This run uses the IHP SG13G2 PDK with a modified .lib file. The gates' delay, capacitance and power values were changed, so the results differ from those of the original IHP SG13G2. The other PDK files (.lef, .gds, wire RC) are unchanged.

### src/rtl/fabric_cfg_pkg.sv
// Shared types and default sizing for the fabric configuration loader.
package fabric_cfg_pkg;

   typedef enum logic [1:0] {
      IDLE  = 2'd0,
      CLEAR = 2'd1,
      SHIFT = 2'd2,
      DONE  = 2'd3
   } cfg_state_t;

   localparam int DEFAULT_CHAIN_LENGTH = 4096;
   localparam int DEFAULT_WORD_WIDTH   = 32;
   localparam int DEFAULT_CLEAR_CYCLES = 2;

endpackage

### src/rtl/cfg_serializer.sv
// Word-to-bit serialiser for the config chain: holding register, valid-bit count,
// and the word_ready / chain_enable handshake decode.
module cfg_serializer
   import fabric_cfg_pkg::*;
#(
   parameter int WORD_WIDTH = DEFAULT_WORD_WIDTH,
   parameter int BITS_W     = 13
) (
   input  logic                  clock,
   input  logic                  nreset,
   input  cfg_state_t            state,
   input  logic [BITS_W-1:0]     bits_left,
   input  logic                  flush,
   input  logic [WORD_WIDTH-1:0] word_data,
   input  logic                  word_valid,
   output logic                  word_ready,
   output logic                  chain_in,
   output logic                  chain_enable
);

   localparam int COUNT_W = $clog2(WORD_WIDTH + 1);

   logic [WORD_WIDTH-1:0] holding;
   logic [COUNT_W-1:0]    count;
   logic                  accept;

   // A new word is requested while the last held bit drains, but only if the
   // chain still needs more bits than are already held.
   assign chain_enable = (state == SHIFT) && (count != '0);
   assign word_ready   = (state == SHIFT)
                       && ((count == '0) || ((count == COUNT_W'(1)) && chain_enable))
                       && (int'(bits_left) > int'(count));
   assign accept       = word_valid && word_ready;
   assign chain_in     = holding[0];

   always_ff @(posedge clock or negedge nreset) begin
      if (!nreset) begin
         holding <= '0;
         count   <= '0;
      end else if (flush) begin
         holding <= '0;
         count   <= '0;
      end else if (accept) begin
         holding <= word_data;
         count   <= COUNT_W'(WORD_WIDTH);
      end else if (chain_enable) begin
         holding <= holding >> 1;
         count   <= count - COUNT_W'(1);
      end
   end

endmodule

### src/rtl/config_loader.sv
// Loads a bitstream into the fabric configuration scan chain: clears the chain,
// shifts exactly CHAIN_LENGTH bits, and flags any 1 seen on the chain tail.
module config_loader
   import fabric_cfg_pkg::*;
#(
   parameter int CHAIN_LENGTH = DEFAULT_CHAIN_LENGTH,
   parameter int WORD_WIDTH   = DEFAULT_WORD_WIDTH,
   parameter int CLEAR_CYCLES = DEFAULT_CLEAR_CYCLES
) (
   input  logic                  clock,
   input  logic                  nreset,
   input  logic                  start,
   input  logic [WORD_WIDTH-1:0] word_data,
   input  logic                  word_valid,
   output logic                  word_ready,
   output logic                  chain_in,
   output logic                  chain_enable,
   output logic                  chain_nreset,
   input  logic                  chain_out,
   output logic                  busy,
   output logic                  done,
   output logic                  error
);

   localparam int BITS_W = $clog2(CHAIN_LENGTH + 1);
   localparam int CLR_W  = $clog2(CLEAR_CYCLES + 1);

   cfg_state_t        state;
   cfg_state_t        next_state;
   logic [CLR_W-1:0]  clear_cnt;
   logic [BITS_W-1:0] bits_left;
   logic              error_flag;
   logic              enter_clear;
   logic              enter_shift;
   logic              last_shift;

   assign enter_clear = start && ((state == IDLE) || (state == DONE));
   assign enter_shift = (state == CLEAR) && (clear_cnt == '0);
   assign last_shift  = chain_enable && (bits_left == BITS_W'(1));
   assign error       = error_flag;

   cfg_serializer #(
      .WORD_WIDTH (WORD_WIDTH),
      .BITS_W     (BITS_W)
   ) u_serializer (
      .clock        (clock),
      .nreset       (nreset),
      .state        (state),
      .bits_left    (bits_left),
      .flush        (last_shift),
      .word_data    (word_data),
      .word_valid   (word_valid),
      .word_ready   (word_ready),
      .chain_in     (chain_in),
      .chain_enable (chain_enable)
   );

   always_ff @(posedge clock or negedge nreset) begin
      if (!nreset) state <= IDLE;
      else         state <= next_state;
   end

   // Next state plus the state-decoded chain control outputs.
   always_comb begin
      next_state   = state;
      busy         = 1'b0;
      done         = 1'b0;
      chain_nreset = 1'b1;
      case (state)
         IDLE: begin
            if (start) next_state = CLEAR;
         end
         CLEAR: begin
            busy         = 1'b1;
            chain_nreset = 1'b0;
            if (clear_cnt == '0) next_state = SHIFT;
         end
         SHIFT: begin
            busy = 1'b1;
            if (last_shift || (bits_left == '0)) next_state = DONE;
         end
         DONE: begin
            done = 1'b1;
            if (start) next_state = CLEAR;
         end
         default: next_state = IDLE;
      endcase
   end

   // The clear timer counts down to zero so CLEAR lasts exactly CLEAR_CYCLES.
   always_ff @(posedge clock or negedge nreset) begin
      if (!nreset) begin
         clear_cnt <= '0;
      end else if (enter_clear) begin
         clear_cnt <= CLR_W'(CLEAR_CYCLES - 1);
      end else if ((state == CLEAR) && (clear_cnt != '0)) begin
         clear_cnt <= clear_cnt - CLR_W'(1);
      end
   end

   always_ff @(posedge clock or negedge nreset) begin
      if (!nreset) begin
         bits_left <= '0;
      end else if (enter_shift) begin
         bits_left <= BITS_W'(CHAIN_LENGTH);
      end else if (chain_enable) begin
         bits_left <= bits_left - BITS_W'(1);
      end
   end

   // A cleared chain of the right length only ever returns zeros while shifting.
   always_ff @(posedge clock or negedge nreset) begin
      if (!nreset) begin
         error_flag <= 1'b0;
      end else if (enter_clear) begin
         error_flag <= 1'b0;
      end else if (chain_enable && chain_out) begin
         error_flag <= 1'b1;
      end
   end

endmodule

### config.mk
export PLATFORM = ihp-sg13g2
export DESIGN_NAME = config_loader
export DESIGN_NICKNAME = d
export VERILOG_FILES = /design/src/rtl/fabric_cfg_pkg.sv /design/src/rtl/cfg_serializer.sv /design/src/rtl/config_loader.sv
export SDC_FILE = /design/constraint.sdc
export NUM_CORES = 1
export LEC_CHECK = 0
export BUFFER_PORTS_ARGS = -buffer_cell sg13g2_buf_2
export CAP_MARGIN = 5
export CORE_AREA = 25 25 136 139
export CTS_CLUSTER_DIAMETER = 40
export DETAILED_ROUTE_END_ITERATION = 16
export DIE_AREA = 0 0 161 164
export LIB_FILES = /design/modified/sg13g2_stdcell_typ_1p20V_25C.lib
export PLACE_DENSITY = 0.68
export SETUP_SLACK_MARGIN = 0.15
export SYNTH_ARGS = -nofsm -noshare
export SYNTH_HDL_FRONTEND = slang
export SYNTH_HIERARCHICAL = 1
export SYNTH_SLANG_ARGS = --single-unit
export TNS_END_PERCENT = 5
### constraint.sdc
create_clock -name clock -period 2.3 [get_ports clock]
set_input_delay 0.46 -clock clock [delete_from_list [all_inputs] [get_ports clock]]
set_output_delay 0.46 -clock clock [all_outputs]
set_load 0.01 [all_outputs]
### ihp-sg13g2_excerpts/config.mk
# Excerpt of ihp-sg13g2/config.mk
# The design's config.mk overrides what is set with ?=.
export DONT_USE_CELLS += \
sg13g2_lgcp_1 \
sg13g2_sighold \
sg13g2_slgcp_1 \
sg13g2_dfrbp_2
export CORE_MARGIN ?= 17.5
export PLACE_DENSITY ?= 0.65
export MIN_ROUTING_LAYER    ?= Metal2
export MAX_ROUTING_LAYER    ?= Metal5
### ihp-sg13g2_excerpts/tech.lef
# Excerpt of ihp-sg13g2/lef/sg13g2_tech.lef
LAYER Metal1
  TYPE ROUTING ;
  DIRECTION HORIZONTAL ;
  PITCH 0.42 ;
  WIDTH 0.16 ;
END Metal1
LAYER Metal2
  TYPE ROUTING ;
  DIRECTION VERTICAL ;
  PITCH 0.48 ;
  WIDTH 0.20 ;
END Metal2
LAYER Metal3
  TYPE ROUTING ;
  DIRECTION HORIZONTAL ;
  PITCH 0.42 ;
  WIDTH 0.20 ;
END Metal3
LAYER Metal4
  TYPE ROUTING ;
  DIRECTION VERTICAL ;
  PITCH 0.48 ;
  WIDTH 0.20 ;
END Metal4
LAYER Metal5
  TYPE ROUTING ;
  DIRECTION HORIZONTAL ;
  PITCH 0.42 ;
  WIDTH 0.20 ;
END Metal5
# Excerpt of ihp-sg13g2/lef/sg13g2_stdcell.lef
SITE CoreSite
  CLASS CORE ;
  SIZE 0.48 BY 3.78 ;
END CoreSite
### ihp-sg13g2_excerpts/setRC.tcl
# Excerpt of ihp-sg13g2/setRC.tcl
# kohm/um and pF/um, for estimates until the routed wires are extracted.
set_layer_rc -layer Metal2 -resistance 2.53519E-03 -capacitance 1.69121E-04
set_layer_rc -layer Metal3 -resistance 1.54329E-03 -capacitance 1.82832E-04
set_layer_rc -layer Metal4 -resistance 6.31424E-04 -capacitance 1.66454E-04
set_layer_rc -layer Metal5 -resistance 6.84051E-04 -capacitance 8.57431E-05
set_wire_rc -signal -resistance 2.07259E-03 -capacitance 1.73072E-04
set_wire_rc -clock -resistance 2.48603E-03 -capacitance 1.44812E-04
### ihp-sg13g2_excerpts/modified/cells.lib
/* Modified .lib (not the original IHP SG13G2 values) */
/* Excerpt of the modified library that the flow read. It holds, for a selection of cell families,
   the type with the most instances after synthesis (run 1). Some cells of the worst setup path
   after synthesis (run 1) are included. Some of that path's arcs have their delay table, with only
   the index points near the path's slews and loads. Of an arc's conditions, only those that set its
   delay on the path are kept. The other tables are samples, cut to their first index points.
   Everything else is left out. */
/* /design/modified/sg13g2_stdcell_typ_1p20V_25C.lib (modified) */
library (sg13g2_stdcell_typ_1p20V_25C) {
  delay_model : table_lookup;
  capacitive_load_unit (1,pf);
  leakage_power_unit : "1pW";
  time_unit : "1ns";
  voltage_unit : "1V";
  nom_voltage : 1.2;
  power_lut_template (POWER_7x7ds1) {
    variable_1 : input_transition_time;
    variable_2 : total_output_net_capacitance;
  }
  lu_table_template (TIMING_DELAY_7x7ds1) {
    variable_1 : input_net_transition;
    variable_2 : total_output_net_capacitance;
  }
  power_lut_template (passive_POWER_7x1ds1) {
    variable_1 : input_transition_time;
  }
  cell (sg13g2_a21o_1) {
    area : 12.7008;
    pin (X) {
      direction : "output";
      function : "((A1*A2)+B1)";
      timing () {
        related_pin : "B1";
        timing_sense : positive_unate;
        timing_type : combinational;
        when : "(A1 * !A2)";
        cell_fall (TIMING_DELAY_7x7ds1) {
          index_1 ("0.0966, 0.174");
          index_2 ("0.001, 0.0234, 0.039");
          values ( \
            "0.19608, 0.300056, 0.358082", \
            "0.233853, 0.340259, 0.398594" \
          );
        }
      }
    }
    pin (A1) {
      direction : "input";
      capacitance : 0.00241865;
      rise_capacitance : 0.00241188;
      fall_capacitance : 0.00242542;
    }
    pin (A2) {
      direction : "input";
      capacitance : 0.00249853;
      rise_capacitance : 0.00253774;
      fall_capacitance : 0.00245932;
    }
    pin (B1) {
      direction : "input";
      capacitance : 0.00234215;
      rise_capacitance : 0.0023994;
      fall_capacitance : 0.00228491;
    }
  }
  cell (sg13g2_a21oi_1) {
    area : 9.072;
    cell_leakage_power : 182.018;
    pin (Y) {
      direction : "output";
      function : "!((A1*A2)+B1)";
    }
    pin (A1) {
      direction : "input";
      capacitance : 0.00268239;
      rise_capacitance : 0.00265747;
      fall_capacitance : 0.00270731;
    }
    pin (A2) {
      direction : "input";
      capacitance : 0.00271405;
      rise_capacitance : 0.00275528;
      fall_capacitance : 0.00267281;
    }
    pin (B1) {
      direction : "input";
      capacitance : 0.00256168;
      rise_capacitance : 0.00262443;
      fall_capacitance : 0.00249893;
    }
  }
  cell (sg13g2_and2_1) {
    area : 9.072;
    cell_leakage_power : 156.875;
    pin (X) {
      direction : "output";
      function : "(A*B)";
      timing () {
        related_pin : "B";
        timing_sense : positive_unate;
        timing_type : combinational;
        cell_rise (TIMING_DELAY_7x7ds1) {
          index_1 ("0.0966, 0.174");
          index_2 ("0.001, 0.0234");
          values ( \
            "0.0987285, 0.166272", \
            "0.119174, 0.187879" \
          );
        }
      }
    }
    pin (A) {
      direction : "input";
      capacitance : 0.00205947;
      rise_capacitance : 0.00206094;
      fall_capacitance : 0.002058;
    }
    pin (B) {
      direction : "input";
      capacitance : 0.00205426;
      rise_capacitance : 0.0020975;
      fall_capacitance : 0.00201102;
    }
  }
  cell (sg13g2_buf_1) {
    area : 7.2576;
    cell_leakage_power : 158.856;
    pin (X) {
      direction : "output";
      function : "A";
      timing () {
        related_pin : "A";
        timing_sense : positive_unate;
        timing_type : combinational;
        cell_rise (TIMING_DELAY_7x7ds1) {
          index_1 ("0.0186, 0.0966");
          index_2 ("0.001, 0.0234, 0.039, 0.0648, 0.108");
          values ( \
            "0.0457248, 0.10609, 0.14618, 0.212353, 0.322891", \
            "0.0763364, 0.13729, 0.177445, 0.243515, 0.354222" \
          );
        }
      }
    }
    pin (A) {
      direction : "input";
      capacitance : 0.00248973;
      rise_capacitance : 0.002522;
      fall_capacitance : 0.00245746;
    }
  }
  cell (sg13g2_dfrbpq_1) {
    area : 48.9888;
    cell_leakage_power : 638.145;
    pin (Q) {
      direction : "output";
      function : "IQ";
      timing () {
        related_pin : "CLK";
        timing_sense : non_unate;
        timing_type : rising_edge;
        cell_rise (TIMING_DELAY_7x7ds1) {
          index_1 ("0.0186, 0.0966");
          index_2 ("0.001, 0.0234, 0.039");
          values ( \
            "0.24541, 0.347843, 0.415849", \
            "0.304396, 0.407732, 0.47592" \
          );
        }
      }
    }
    pin (CLK) {
      direction : "input";
      capacitance : 0.00210496;
      rise_capacitance : 0.00225671;
      fall_capacitance : 0.00192791;
      internal_power () {
        rise_power (passive_POWER_7x1ds1) {
          index_1 ("0.0186, 0.0966");
          values ( \
            "0.010384, 0.0100209" \
          );
        }
      }
    }
    pin (D) {
      direction : "input";
      capacitance : 0.00107891;
      rise_capacitance : 0.00107124;
      fall_capacitance : 0.00108659;
    }
    pin (RESET_B) {
      direction : "input";
      capacitance : 0.00386586;
      rise_capacitance : 0.00387341;
      fall_capacitance : 0.00385957;
    }
    ff (IQ,IQN) {
      clear : "RESET_B'";
      clocked_on : "CLK";
      next_state : "D";
    }
  }
  cell (sg13g2_inv_1) {
    area : 5.4432;
    cell_leakage_power : 71.1936;
    pin (Y) {
      direction : "output";
      function : "!(A)";
      timing () {
        related_pin : "A";
        timing_sense : negative_unate;
        timing_type : combinational;
        cell_rise (TIMING_DELAY_7x7ds1) {
          index_1 ("0.0186, 0.0966, 0.174");
          index_2 ("0.001, 0.0234, 0.039");
          values ( \
            "0.0232381, 0.0959335, 0.144795", \
            "0.0450117, 0.143938, 0.194746", \
            "0.055889, 0.181964, 0.238698" \
          );
        }
      }
    }
    pin (A) {
      direction : "input";
      capacitance : 0.00278143;
      rise_capacitance : 0.00283162;
      fall_capacitance : 0.00273124;
    }
  }
  cell (sg13g2_mux2_1) {
    area : 18.144;
    cell_leakage_power : 315.314;
    pin (X) {
      direction : "output";
      function : "(!S*A0)+(S*A1)";
      timing () {
        related_pin : "A0";
        timing_sense : positive_unate;
        timing_type : combinational;
        cell_rise (TIMING_DELAY_7x7ds1) {
          index_1 ("0.0186, 0.0966, 0.174");
          index_2 ("0.001, 0.0234");
          values ( \
            "0.0800954, 0.151691", \
            "0.1161, 0.188033", \
            "0.1406, 0.213439" \
          );
        }
      }
      internal_power () {
        related_pin : "S";
        rise_power (POWER_7x7ds1) {
          index_1 ("0.0186, 0.0966, 0.174");
          index_2 ("0.001, 0.0234, 0.039");
          values ( \
            "0.00853216, 0.00888993, 0.00891578", \
            "0.0084463, 0.00878593, 0.00884082", \
            "0.00841698, 0.00869005, 0.00874795" \
          );
        }
      }
    }
    pin (A0) {
      direction : "input";
      capacitance : 0.00266933;
      rise_capacitance : 0.00271009;
      fall_capacitance : 0.00262856;
    }
    pin (A1) {
      direction : "input";
      capacitance : 0.00276923;
      rise_capacitance : 0.00280982;
      fall_capacitance : 0.00272863;
    }
    pin (S) {
      direction : "input";
      capacitance : 0.0048483;
      rise_capacitance : 0.00489273;
      fall_capacitance : 0.00480387;
    }
  }
  cell (sg13g2_nand2b_1) {
    area : 9.072;
    cell_leakage_power : 159.486;
    pin (Y) {
      direction : "output";
      function : "!(!A_N*B)";
      timing () {
        related_pin : "B";
        timing_sense : negative_unate;
        timing_type : combinational;
        cell_fall (TIMING_DELAY_7x7ds1) {
          index_1 ("0.174, 0.3294");
          index_2 ("0.001, 0.0234");
          values ( \
            "0.0935281, 0.24655", \
            "0.116569, 0.309715" \
          );
        }
      }
    }
    pin (A_N) {
      direction : "input";
      capacitance : 0.00213007;
      rise_capacitance : 0.00215849;
      fall_capacitance : 0.00210165;
    }
    pin (B) {
      direction : "input";
      capacitance : 0.0028741;
      rise_capacitance : 0.00298652;
      fall_capacitance : 0.00276169;
    }
  }
  cell (sg13g2_nor2_1) {
    area : 7.2576;
    cell_leakage_power : 100.337;
    pin (Y) {
      direction : "output";
      function : "!(A+B)";
      internal_power () {
        related_pin : "B";
        rise_power (POWER_7x7ds1) {
          index_1 ("0.0186, 0.0966, 0.174");
          index_2 ("0.001, 0.0234, 0.039");
          values ( \
            "0.00276967, 0.00328771, 0.00329082", \
            "0.00266624, 0.00297364, 0.00301768", \
            "0.0028573, 0.00294622, 0.00296983" \
          );
        }
      }
    }
    pin (A) {
      direction : "input";
      capacitance : 0.00282783;
      rise_capacitance : 0.00280133;
      fall_capacitance : 0.00285434;
    }
    pin (B) {
      direction : "input";
      capacitance : 0.00271473;
      rise_capacitance : 0.00278328;
      fall_capacitance : 0.00264617;
    }
  }
  cell (sg13g2_nor3_2) {
    area : 16.3296;
    pin (Y) {
      direction : "output";
      function : "!(A+B+C)";
      timing () {
        related_pin : "A";
        timing_sense : negative_unate;
        timing_type : combinational;
        cell_fall (TIMING_DELAY_7x7ds1) {
          index_1 ("0.0966, 0.174, 0.3294");
          index_2 ("0.001, 0.0468");
          values ( \
            "0.0775605, 0.175733", \
            "0.101867, 0.225939", \
            "0.135347, 0.302549" \
          );
        }
      }
    }
    pin (A) {
      direction : "input";
      capacitance : 0.00535651;
      rise_capacitance : 0.00529534;
      fall_capacitance : 0.00541769;
    }
    pin (B) {
      direction : "input";
      capacitance : 0.00534917;
      rise_capacitance : 0.00534764;
      fall_capacitance : 0.0053507;
    }
    pin (C) {
      direction : "input";
      capacitance : 0.00518182;
      rise_capacitance : 0.00534113;
      fall_capacitance : 0.0050225;
    }
  }
  cell (sg13g2_o21ai_1) {
    area : 9.072;
    cell_leakage_power : 169.698;
    pin (Y) {
      direction : "output";
      function : "!((A1+A2)*B1)";
      timing () {
        related_pin : "A1";
        timing_sense : negative_unate;
        timing_type : combinational;
        cell_rise (TIMING_DELAY_7x7ds1) {
          index_1 ("0.0186, 0.0966");
          index_2 ("0.001, 0.0234");
          values ( \
            "0.0815466, 0.272825", \
            "0.116325, 0.312359" \
          );
        }
      }
    }
    pin (A1) {
      direction : "input";
      capacitance : 0.00397843;
      rise_capacitance : 0.00408773;
      fall_capacitance : 0.00386913;
    }
    pin (A2) {
      direction : "input";
      capacitance : 0.00394191;
      rise_capacitance : 0.0041625;
      fall_capacitance : 0.00372132;
    }
    pin (B1) {
      direction : "input";
      capacitance : 0.00378736;
      rise_capacitance : 0.00389355;
      fall_capacitance : 0.00368118;
    }
  }
  cell (sg13g2_or3_1) {
    area : 12.7008;
    cell_leakage_power : 149.965;
    pin (X) {
      direction : "output";
      function : "(A+B+C)";
      timing () {
        related_pin : "A";
        timing_sense : positive_unate;
        timing_type : combinational;
        cell_rise (TIMING_DELAY_7x7ds1) {
          index_1 ("0.0186, 0.0966");
          index_2 ("0.001, 0.0234, 0.039");
          values ( \
            "0.0852144, 0.1745, 0.232197", \
            "0.139183, 0.22899, 0.286634" \
          );
        }
      }
    }
    pin (A) {
      direction : "input";
      capacitance : 0.00300931;
      rise_capacitance : 0.00302158;
      fall_capacitance : 0.00299705;
    }
    pin (B) {
      direction : "input";
      capacitance : 0.00293205;
      rise_capacitance : 0.00297468;
      fall_capacitance : 0.00288942;
    }
    pin (C) {
      direction : "input";
      capacitance : 0.00278757;
      rise_capacitance : 0.00289929;
      fall_capacitance : 0.00267586;
    }
  }
  cell (sg13g2_xnor2_1) {
    area : 14.5152;
    cell_leakage_power : 297.994;
    pin (Y) {
      direction : "output";
      function : "!(A^B)";
      timing () {
        related_pin : "A";
        timing_sense : non_unate;
        timing_type : combinational;
        cell_rise (TIMING_DELAY_7x7ds1) {
          index_1 ("0.0186, 0.0966, 0.174");
          index_2 ("0.001, 0.0234, 0.039");
          values ( \
            "0.0576599, 0.1976, 0.292928", \
            "0.0868541, 0.231698, 0.327412", \
            "0.10499, 0.261149, 0.35769" \
          );
        }
      }
    }
    pin (A) {
      direction : "input";
      capacitance : 0.00477852;
      rise_capacitance : 0.00480673;
      fall_capacitance : 0.00475031;
    }
    pin (B) {
      direction : "input";
      capacitance : 0.00432506;
      rise_capacitance : 0.00434317;
      fall_capacitance : 0.00430696;
    }
  }
}
Results with the modified .lib:
# Word level (Yosys, flattened, before mapping)
# Cells that the tools add are included.
dict set report totals {
  regBits 56
}
dict set report op_classes {
  n_reduce_logical 26
  n_eq_ne 8
  mux 19
  addsub 3
  magnitude_cmp 1
}
# op n
set op_table {}
lappend op_table {{32-bit 2-to-1 mux} 3}
lappend op_table {{13-bit 2-to-1 mux} 2}
lappend op_table {{6-bit 2-to-1 mux} 3}
lappend op_table {{13-bit by 1-bit == test with 1-bit output, second input constant} 1}
lappend op_table {{13-bit by 6-bit greater-than comparator with 1-bit output} 1}
lappend op_table {{13-bit zero test} 1}
lappend op_table {{13-bit by 1-bit subtractor with 13-bit output, second input constant} 1}
lappend op_table {{1-bit logical AND} 10}
lappend op_table {{2-bit 2-to-1 mux} 5}
lappend op_table {{2-bit nonzero test} 4}
lappend op_table {{6-bit by 1-bit == test with 1-bit output, second input constant} 1}
lappend op_table {{6-bit zero test} 1}
lappend op_table {{2-bit case mux with 3 select lines} 1}
lappend op_table {{6-bit nonzero test} 1}
lappend op_table {{6-bit by 1-bit subtractor with 6-bit output, second input constant} 1}
lappend op_table {{1-bit 2-to-1 mux} 5}
lappend op_table {{2-bit == test, second input constant} 2}
lappend op_table {{2-bit zero test} 2}
lappend op_table {{2-bit inequality test, second input constant} 2}
lappend op_table {{2-bit OR reduction} 2}
lappend op_table {{1-bit logical OR} 3}
lappend op_table {{3-bit AND reduction} 1}
lappend op_table {{3-bit nonzero test} 1}
lappend op_table {{2-bit by 1-bit == test with 1-bit output, second input constant} 1}
lappend op_table {{other kinds (2)} 2}

# Longest topological paths before layout
# Gate-level depths: netlist (run 1).
dict set report depth {
  ltp_word 9
  mapped_depth 10
  ltp_nobuf 8
}

# Cells and area by module
# Netlist (run 1), hierarchy kept.
# mod cells_each seq_area_each_um2 n_inst area_each_um2
set by_module_without_submodules {}
lappend by_module_without_submodules {cfg_serializer 231 1861.6 1 4115.1}
lappend by_module_without_submodules {config_loader 98 881.8 1 1665.5}

# Worst setup path before layout (run 1)
# Ideal clock, no wire load.
dict set report synth_path {
  path_kind {reg-to-reg}
  start {register state[1]}
  end {register u_serializer.holding[0]}
  synth_period_minus_slack_ps 2014
  path_stages_with_launch 11
  setup_time_ps 213
  arrival_ps 1801
  setup_slack_ps 286
  path_buffers 3
  cell_sequence {dfrbpq_1 -> nand2b_1 -> a21o_1 -> buf_1 -> inv_1 -> inv_1 -> nor4_1 -> and2_1 -> buf_1 -> buf_1 -> nor3_2}
}
dict set report synth_between {
  word_cells_on_any_way 11
}
# item line_no
set synth_rtl {}
lappend synth_rtl {{from (decl)} config_loader.sv:28} ;# cfg_state_t state;
lappend synth_rtl {{from (signal assigned)} config_loader.sv:60} ;# else state <= next_state;
lappend synth_rtl {{2-bit == test *} cfg_serializer.sv:29} ;# assign chain_enable = (state == SHIFT) && (count != '0);
lappend synth_rtl {{1-bit logical AND *} cfg_serializer.sv:29}
lappend synth_rtl {{named net chain_enable} config_loader.sv:17} ;# output logic chain_enable,
lappend synth_rtl {{1-bit logical AND *} config_loader.sv:39} ;# assign last_shift = chain_enable && (bits_left == BITS_W'(1));
lappend synth_rtl {{named net last_shift} config_loader.sv:35} ;# logic last_shift;
lappend synth_rtl {{3-bit nonzero test (no source line) / 32-bit 2-to-1 mux (equally long branches)} -}
lappend synth_rtl {{to (signal assigned)} cfg_serializer.sv:44} ;# holding <= word_data;
lappend synth_rtl {{to (signal assigned)} cfg_serializer.sv:47} ;# holding <= holding >> 1;
lappend synth_rtl {{to (decl)} cfg_serializer.sv:23} ;# logic [WORD_WIDTH-1:0] holding;
# The timed path passes the listed nets; every way through them passes the cells marked *.
# A chain may end at the register's enable or synchronous reset.

# Worst setup path in the final report (run 1)
dict set report layout_path {
  start {register u_serializer.count[2]}
  end {output port word_ready}
}
dict set report layout_between {
  elab_chain_cells 6
  word_cells_on_any_way 9
}
# item line_no
set layout_lines {}
lappend layout_lines {{from (decl)} cfg_serializer.sv:24} ;# logic [COUNT_W-1:0] count;
lappend layout_lines {{from (signal assigned)} cfg_serializer.sv:45} ;# count <= COUNT_W'(WORD_WIDTH);
lappend layout_lines {{from (signal assigned)} cfg_serializer.sv:48} ;# count <= count - COUNT_W'(1);
lappend layout_lines {{branches (longest 5 deep; another with 13-bit by 6-bit greater-than comparator with 1-bit output)} -}
lappend layout_lines {{1-bit logical AND *} cfg_serializer.sv:32} ;# && (int'(bits_left) > int'(count));
lappend layout_lines {{to (decl)} config_loader.sv:15} ;# output logic word_ready,
# Mark *: on every way between the ends.

# Cells and area after synthesis (run 1), for the excerpt's cell types
# cell n area_um2
set synth_cell_usage {}
lappend synth_cell_usage {dfrbpq_1 56 2743.4}
lappend synth_cell_usage {nor2_1 54 391.9}
lappend synth_cell_usage {mux2_1 30 544.3}
lappend synth_cell_usage {nor3_2 30 489.9}
lappend synth_cell_usage {buf_1 12 87.1}
lappend synth_cell_usage {inv_1 12 65.3}
lappend synth_cell_usage {nand2b_1 11 99.8}
lappend synth_cell_usage {o21ai_1 9 81.6}
lappend synth_cell_usage {xnor2_1 8 116.1}
lappend synth_cell_usage {a21oi_1 6 54.4}
lappend synth_cell_usage {or3_1 5 63.5}
lappend synth_cell_usage {a21o_1 2 25.4}
lappend synth_cell_usage {and2_1 1 9.1}
lappend synth_cell_usage {{other types (16)} 93 1008.7}
lappend synth_cell_usage {{all cells} 329 5780.6}

# Worst setup path after synthesis (run 1), arc by arc
# Ideal clock, no wire load.
dict set report synth_launch {
  path_kind {reg-to-reg}
  launch_clock_arrival_ns 0.0000
}
# cell pins edge_in_out input_slew_ns load_pF cell_delay_ns out_arrival_ns
set synth_arcs {}
lappend synth_arcs {dfrbpq_1 CLK->Q rise->rise 0.0000 0.0286 0.3561 0.3561}
lappend synth_arcs {nand2b_1 B->Y rise->fall 0.1944 0.0137 0.1863 0.5424}
lappend synth_arcs {a21o_1 B1->X fall->fall 0.1357 0.0025 0.2220 0.7644}
lappend synth_arcs {buf_1 A->X fall->fall 0.0452 0.0153 0.0915 0.8560}
lappend synth_arcs {inv_1 A->Y fall->rise 0.0521 0.0311 0.1412 0.9972}
lappend synth_arcs {inv_1 A->Y rise->fall 0.1524 0.0055 0.0753 1.0724}
lappend synth_arcs {nor4_1 A->Y fall->rise 0.0532 0.0021 0.1921 1.2645}
lappend synth_arcs {and2_1 B->X rise->rise 0.1386 0.0025 0.1144 1.3790}
lappend synth_arcs {buf_1 A->X rise->rise 0.0315 0.0208 0.1042 1.4832}
lappend synth_arcs {buf_1 A->X rise->rise 0.0860 0.0530 0.2089 1.6921}
lappend synth_arcs {nor3_2 A->Y rise->fall 0.2052 0.0011 0.1088 1.8010}
dict set report synth_capture {
  arrival_ns 1.8010
  t_required_ns 2.0873
  setup_slack_ns 0.2864
}

Results with the modified .lib:
==> results of run 1 <==
[power by group through the flow]
stage | logic, mW | registers (mW) | clock network, mW
floorplan | 0.690 | 1.75 | 0
global route | 1.08 | 1.77 | 0.337
CTS | 0.937 | 1.74 | 0.296
global placement | 0.895 | 1.75 | 0
detailed placement | 0.910 | 1.76 | 0
finish | 0.963 | 1.74 | 0.282
[flip-flops by register name, indices dropped and copies added (netlist names)]
| register | cells |
|---|---|
| u_serializer/holding | 32 |
| bits_left | 13 |
| u_serializer/count | 6 |
| clear_cnt | 2 |
| state | 2 |
| error | 1 |
[worst max-delay path, stage by stage, from the launching register on]
cell      delay [ps]
dfrbpq_2         320
nor2b_2          130
a221oi_1         190
a221oi_1         250
buf_1            120
a221oi_1         140
nor2_1           120
nor3_2           110
buf_2            110
[area by class of cell]
type	count	area share
multi-input combinational	243	0.428
inverter	12	0.0107
sequential	56	0.425
timing repair buffer	89	0.116
clock buffer	9	0.0202
[cell families (layout without fill, tap and decap cells)]
kind of cell | Yosys count | after routing
xor gates and xnor gates | 13 | 13
DFF | 56 | 56
AOI/OAI and AO/OA | 25 | 25
muxes | 30 | 30
and+or+nand+nor | 175 | 175
buffers and inverters | 30 | 110
[synthesized netlist by cell type (all sizes together), types with 3 or more instances]
master,instances,area [sq um]
dfrbpq,56,2740
o21ai,9,81.6
xor2,5,72.6
nand2b,11,99.8
xnor2,8,116
nand3,4,36.3
or3,5,63.5
nor2b,37,336
buf,18,210
nand2,5,36.3
mux2,30,544
inv,12,65.3
nor3,42,599
nor2,54,392
a221oi,3,43.5
a21oi,9,98.0
nor4,8,87.1
or4,3,43.5
[how the worst max path moves through the flow]
| stage | from | end | cells after the start |
|---|---|---|---|
| 5_1_grt | bits_left[1] | word_ready | 8 |
| 6_report | u_serializer/count[2] | word_ready | 8 |
| 4_1_cts | bits_left[3] | word_ready | 8 |
| 3_5_place_dp | bits_left[1] | word_ready | 7 |
| 3_3_place_gp | bits_left[1] | u_serializer/holding[19] | 9 |
| 2_1_floorplan | state[1] | u_serializer/holding[0] | 10 |
[routing by layer]
layer | vias to the layer above | track usage | wire, um
Metal5 | - | 0 | 0
Metal4 | 0 | 0 | 130
Metal3 | 32 | 0.0831 | 4280
Metal2 | 1100 | 0.133 | 5480
Metal1 | 1332 | - | -
[per-stage QoR]
stage,hold slack (ps),cell area (sq um)
after detailed placement,485,6270
after global placement,484,6270
final,458,6470
after CTS,443,6430
after floorplan,443,5780
after global routing,444,6470
[repair_timing]
action	4_1_cts	5_1_grt
setup buffers	3	4
gates resized for setup	5	6
pin swaps	3	4
setup endpoints to repair	1	24
gates cloned	0	0
==> metrics.cfg, run 1 <==
[route]
routed_via_density=6.02
vias=2464
first_pass_iters=4
wl_per_cell_um=24.2
drt_iter0_drc=142
routed_wl_mm=9.89
drc_errors=0
drtAntennaViolNets=0

[critical_path]
arrival_ps=1690
r2r_slack_ps=240
crit_fanout=5
worstSetupEndpointType=output pin
setup.worst_path.start_class=flop
critPathKind=reg2out
timing.rr.end=u_serializer/holding[25]
r2r_cells=11
regToRegStartpoint=u_serializer/count[2]
cp.required_ps=1840

[synthesis]
syn_area_per_cell_sq_um=17.6
syn_inst=329
synth_xor_area_frac=0.0326
synth_cell_types=29
yosysWarnings=4
synth-compound-area-share=0.0468
ys_dominant_reg_cell=dfrbpq_1
synthSimpleGateAreaFrac=0.304
yosys_register_bits=56
synth_mux_area_frac=0.0942
synth_comb_area_leader=simple AND/OR/NAND/NOR gates
syn-cell-area_sq_mm=0.00578
syn-num-nets=366
seq_area_frac_synth=0.475

[placed_design]
numPortBuffers=43
dp_slack_ps=264
dpl.cell_count=393
globalplace.congestion=0.513
dpl.hpwl_mm=7.72

[cts]
cts_hold_buf=0
cts_made_buffers=9
clk-insertion-delay-late_ps=220
clk_path_buf_depth=2
clk_pin_slew_ps=50
cts_tree=built
clock_sinks=56
ctsHtreeMaxLevel=3
root_buffer=buf_4

[die]
dieArea_sq_mm=0.0264
die_x_um=161
pin_count=44
core_sq_mm=0.0121
rows=29
taps=0
die_y_um=164
start_util=0.478

[timing]
layout_setup_ws_ps=147
max_slew_margin=0.830
clock-skew-final_ps=5.90
worst_pin_slew_ps=425
maxSlewViolCount=0
setup_violations=0
fin_crit_sh=0.936
rsz0062_at_grt=yes
drv_fanout=0
fin_setup_tns_ps=0
period_needed_ps=2150
max_freq_mhz=464
hold_violations=0

[cells_and_area]
area_growth_pct=12.0
antennaDiodeCount=0
fillCellCount=676
fin_cells=409
drive_above_1_share=0.247
multi_input_area_sq_mm=0.00277
layout_commonest_cell=nor2_1
seqCellArea_sq_mm=0.00275
finalCoreUtilization=0.535
nets=448
final_cell_mix=nor2_1, dfrbpq_1, buf_2

[power_and_ir_drop]
p_comb_frac=0.322
p_int_mw=2.21
p_per_area_mw_per_mm2=461
p_switching_uw=772
seqPwrFrac=0.583
swShare=0.259
vdd_drop_max_uv=3640
power.leakage_nw=725
power_frac_clock=0.094
power.total_mw=2.99

[hold_path]
hold_start=start
timing.hold.worst_endpoint=state[1]
hold_depth=2
hold_class=in2reg

[run]
max_cap_violations=0

[global_route]
grt_pass1_vias=2592
antenna_found_initial=0
grt_max_degree=9
grt_util_all_layers=0.0525
grt_pass1_wl_mm=16.0
gr-total-overflow=0

[outcome]
status=completed

(Power assumes the default switching activity.)
==> inputs of run 2 (changes only) <==
Clock period 2.3 ns to 2.6 ns, I/O delays scaled along.
Results with the modified .lib:
==> run 2 against run 1 <==
  * Clock-buffer cell count unchanged
  * Via count fell by 3.9%
  * Sequential power decreased by 11%
  * Utilization fell by 0.79 points
  * Non-clock buffer count shrank 9
  * Global-route usage is 0.17 points lower
==> metrics.cfg, run 2 (synthesis gave the netlist of run 1 again) <==
[global_route]
antenna_found_initial=0
grt_max_degree=9
grt_pass1_vias=2534
grt_util_all_layers=0.0509
gr-total-overflow=0
grt_pass1_wl_mm=15.5

[placed_design]
numPortBuffers=43
globalplace.congestion=0.515
dpl.hpwl_mm=7.50

[timing]
period_needed_ps=2200
clock-skew-final_ps=5.50
rsz0062_at_grt=no
max_slew_margin=0.866
worst_pin_slew_ps=336
setup_violations=0
drv_fanout=0
fin_crit_sh=0.848
fin_setup_tns_ps=0
maxSlewViolCount=0
hold_violations=0
max_freq_mhz=454

[cts]
clk-insertion-delay-late_ps=210
clk_path_buf_depth=2
cts_made_buffers=9
root_buffer=buf_4
clk_pin_slew_ps=40
cts_tree=built
cts_hold_buf=0
clock_sinks=56
ctsHtreeMaxLevel=3

[route]
routed_via_density=5.92
first_pass_iters=4
drc_errors=0
routed_wl_mm=9.51
vias=2367
drt_iter0_drc=88
wl_per_cell_um=23.8
route.metal3.wl_mm=4.34
highest_layer=Metal4
drtAntennaViolNets=0
drt-metal2-wl_mm=5.09
metal4WireLength_um=82

[die]
die_x_um=161
dieArea_sq_mm=0.0264
rows=29
start_util=0.478
pin_count=44
core_sq_mm=0.0121
taps=0
die_y_um=164

[critical_path]
critPathKind=reg2out
arrival_ps=1680
r2r_slack_ps=400
cp.required_ps=2080
setup.worst_path.start_class=flop
timing.rr.end=u_serializer/holding[31]
critPathCapture=word_ready
worstSetupEndpointType=output pin
regToRegStartpoint=u_serializer/count[0]
r2r_cells=9
cp-startpoint=u_serializer/count[2]
crit_fanout=6

[outcome]
status=completed

[cells_and_area]
antennaDiodeCount=0
fillCellCount=678
nets=439
final_cell_mix=nor2_1, dfrbpq_1, buf_2
regMostFlops=u_serializer/holding
largest_register_ffs=32
area_growth_pct=10.3
layout_commonest_cell=nor2_1
top_regs=u_serializer/holding: 32 flops, bits_left: 13 flops, u_serializer/count: 6 flops
drive_above_1_share=0.233

[hold_path]
hold_class=reg2reg

[power_and_ir_drop]
power.leakage_nw=739
vdd_drop_max_uv=4460
p_per_area_mw_per_mm2=409
power.total_mw=2.61

[run]
max_cap_violations=0

[run 2: cell type report]
cell class / count / area [sq um] / area share
inverter: 12 / 65.3 / 0.0102
timing repair buffer: 80 / 664 / 0.104
multi-input combinational: 243 / 2770 / 0.434
clock buffer: 9 / 131 / 0.0205
sequential: 56 / 2750 / 0.431
[run 2: critical path, cell delays in order (launching register included)]
cell and delay [ps]:
dfrbpq_2 350, nor2b_1 170, a221oi_1 90, a221oi_1 390, a221oi_1 150, nor2_1 140
nor3_2 80, buf_2 100
[run 2: how the worst min path moves through the flow]
| stage | start | endpoint | cells past startpoint |
|---|---|---|---|
| final | error | error | 2 |
| after global routing | word_data[31] | u_serializer/holding[31] | 3 |
| after CTS | bits_left[9] | bits_left[9] | 2 |
| after detailed placement | bits_left[9] | bits_left[9] | 2 |
| after global placement | bits_left[9] | bits_left[9] | 2 |
| after floorplan | clear_cnt[1] | clear_cnt[1] | 1 |
[run 2: timing repair]
item / 4_1_cts / 5_1_grt
hold endpoints to repair: 0 / 0
setup endpoints to repair: 0 / 23
setup buffers: 0 / 3
gates resized for setup: 0 / 5
[run 2: routing by layer]
metal / track usage / up-vias
Metal1: - / 1307
Metal2: 0.125 / 1038
Metal3: 0.0835 / 22
Metal4: 0 / 0
Metal5: 0 / -
[run 2: per-stage QoR]
| stage | cells | hold WS (ps) | utilization | worst slack [ps] | instance area, sq um |
|---|---|---|---|---|---|
| floorplan | 329 | 443 | - | 586 | 5780 |
| global placement | 388 | 475 | 0.513 | 415 | 6210 |
| detailed placement | 388 | 473 | 0.513 | 381 | 6210 |
| CTS | 397 | 495 | 0.524 | 202 | 6340 |
| global route | 400 | 511 | 0.527 | 177 | 6380 |
| finish | 400 | 489 | 0.527 | 396 | 6380 |
[run 2: power by group]
| part | internal (mW) | switching (mW) | total, mW |
|---|---|---|---|
| logic | 0.418 | 0.391 | 0.809 |
| registers | 1.43 | 0.119 | 1.55 |
| clock network | 0.0944 | 0.162 | 0.257 |
==> inputs of run 3 (changes only) <==
Settings changed: ABC_AREA from default to 1, CORE_AREA 25 25 136 139 to 25 25 137 140, DIE_AREA 0 0 161 164 to 0 0 162 165.
Clock period 2.6 ns to 2.07 ns, I/O delays scaled along.
Results with the modified .lib:
==> run 3 against run 2 <==
  * Sequential share of layout area decreased by 4.4 points
  * Combinational power up 98%
  * Global-route usage grew 0.31 points
  * Critical path type is now reg2reg
  * Largest cell class unchanged
==> metrics.cfg, run 3 <==
[die]
taps=0
core_sq_mm=0.0126
die_x_um=162
rows=30
start_util=0.465
pin_count=44
die_y_um=165
dieArea_sq_mm=0.0267

[synthesis]
syn-cell-area_sq_mm=0.00588
ys_dominant_reg_cell=dfrbpq_1
syn_inst=422
yosysTopAreaCell=dfrbpq_1
yosys_register_bits=56
synth.area.top_cells=dfrbpq_1, nand2_1, nand2_2
syn-num-nets=459
synth_top_area_frac=0.467
syn_area_per_cell_sq_um=13.9
yosysWarnings=4
synth_cell_types=27
seq_area_frac_synth=0.467
synth.most_common_cell=nand2_1
synth_common_cells=nand2_1, nand2_2, dfrbpq_1

[route]
drt-metal2-wl_mm=5.81
routed_via_density=5.29
drtAntennaViolNets=0
vias=2763
metal4WireLength_um=166
routed_wl_mm=10.6
wl_per_cell_um=20.3
first_pass_iters=4
highest_layer=Metal5
drc_errors=0
route.metal3.wl_mm=4.56
drt_iter0_drc=140

[timing]
max_slew_margin=0.902
drv_fanout=0
hold_violations=0
fin_setup_tns_ps=0
layout_setup_ws_ps=17.1
rsz0062_at_grt=yes
maxSlewViolCount=0
hold_ws_ps=424
setup_violations=0
max_freq_mhz=487
period_needed_ps=2050
fin_crit_sh=0.992
clock-skew-final_ps=6.17
worst_pin_slew_ps=246

[cells_and_area]
fin_cells=522
drive_above_1_share=0.375
final_cell_area_sq_mm=0.00711
regMostFlops=u_serializer/holding
layout_commonest_cell=nand2_1
antennaDiodeCount=0
final_cell_mix=nand2_1, nand2_2, dfrbpq_1
largest_register_ffs=32
area_growth_pct=21.0
fillCellCount=716
nets=554
finalCoreUtilization=0.563
top_regs=u_serializer/holding: 32 flops, bits_left: 13 flops, u_serializer/count: 6 flops

[critical_path]
crit_path_max_incr_delay_ps=310
path_cells=nor3_2 > nand3_1 > o21ai_1 > buf_1 > buf_1 > buf_1 > buf_1 > buf_1 > buf_1 > buf_1 > buf_2 > a21oi_2 > buf_2 > buf_8 > nand2_2 > nand2_2
crit_fanout=6
cp_slowest_cell=dfrbpq_2
setup.worst_path.start_class=flop
arrival_ps=2090
worstSetupEndpointType=flop
critPathKind=reg2reg
crit_top_cell=buf_1
cp.required_ps=2110

[placed_design]
dpl.cell_count=492
dpl.hpwl_mm=8.08
dp_slack_ps=-8.14
place_area_sq_mm=0.00651
numPortBuffers=43
globalplace.congestion=0.504

[global_route]
grt_pass1_vias=2854
gr-total-overflow=0
grt_pass1_wl_mm=16.5
grt_max_degree=9
grt_util_all_layers=0.0540
antenna_found_initial=0

[cts]
clk-insertion-delay-late_ps=220
clock_sinks=56
cts_hold_buf=0
clk_path_buf_depth=2
cts_tree=built
root_buffer=buf_4
ctsHtreeMaxLevel=3
cts_made_buffers=9
clk_pin_slew_ps=50

[power_and_ir_drop]
vdd_drop_max_uv=12700
power.leakage_nw=720
power.total_mw=4.13
p_per_area_mw_per_mm2=581

[run]
max_cap_violations=0

[hold_path]
hold_class=in2reg

[outcome]
status=completed

==> run 3: cell types whose count changed after synthesis, sizes merged, moves of 6 or more <==
cell    before  now
nor4         8    0
mux2        30    0
nand3        4   11
inv         12   29
nor2        54   28
nor3        42    7
xnor2        8    2
nand2        5  230
nor2b       37    2
nand2b      11    3
==> run 3: cells by family (layout without fill, tap and decap cells) <==
logic type                Yosys count  in the layout  share of synthesized area
xor gates and xnor gates            5              5                     0.0123
and+or+nand+nor                   292            292                      0.422
AOI/OAI and AO/OA                  24             24                     0.0386
buffers and inverters              45            145                     0.0605
DFF                                56             56                      0.467
==> run 3: what timing repair did <==
item	CTS	global route
resized for setup	6	60
endpoints found under the setup margin	32	40
pin swaps	4	33
setup buffers	11	3
cloned	0	0
==> run 3: path summary, 6_finish.rpt <==
check / start / depth (start not counted) / to / slack, ps
worst max-delay path: u_serializer/count[0] / 16 / u_serializer/holding[11] / 20
worst min-delay path: word_data[31] / 3 / u_serializer/holding[31] / 420
worst max register to register: u_serializer/count[0] / 16 / u_serializer/holding[11] / 20
worst min register to register: u_serializer/holding[23] / 2 / u_serializer/holding[23] / 440
max in group asynchronous: nreset / 3 / u_serializer/holding[6] / 1140
min in group asynchronous: nreset / 1 / u_serializer/count[0] / 460
==> run 3: final cells by class <==
type	count	area, sq um	area share
Multi-Input combinational cell	321	2900	0.408
Sequential cell	56	2750	0.387
Timing Repair Buffer	100	1100	0.155
Clock buffer	16	181	0.0255
Inverter	29	176	0.0248
==> run 3: power by group <==
group          total (mW)  switching (mW)  internal, mW
clock               0.373           0.226         0.147
combinational        1.60           0.866         0.731
sequential           2.16           0.202          1.96
total                4.13            1.29          2.84
==> run 3: metal layers <==
metal   GRT usage  up-vias
Metal1          -     1533
Metal2      0.130     1196
Metal3     0.0886       32
Metal4    0.00278        2
Metal5          0        -
==> run 3: worst max-delay path, delay by kind of cell (launching register included) <==
family,cells,cell delay [ps]
and+or+nand+nor,4,430
AOI/OAI and AO/OA,2,330
buffers and inverters,10,790
DFF,1,310
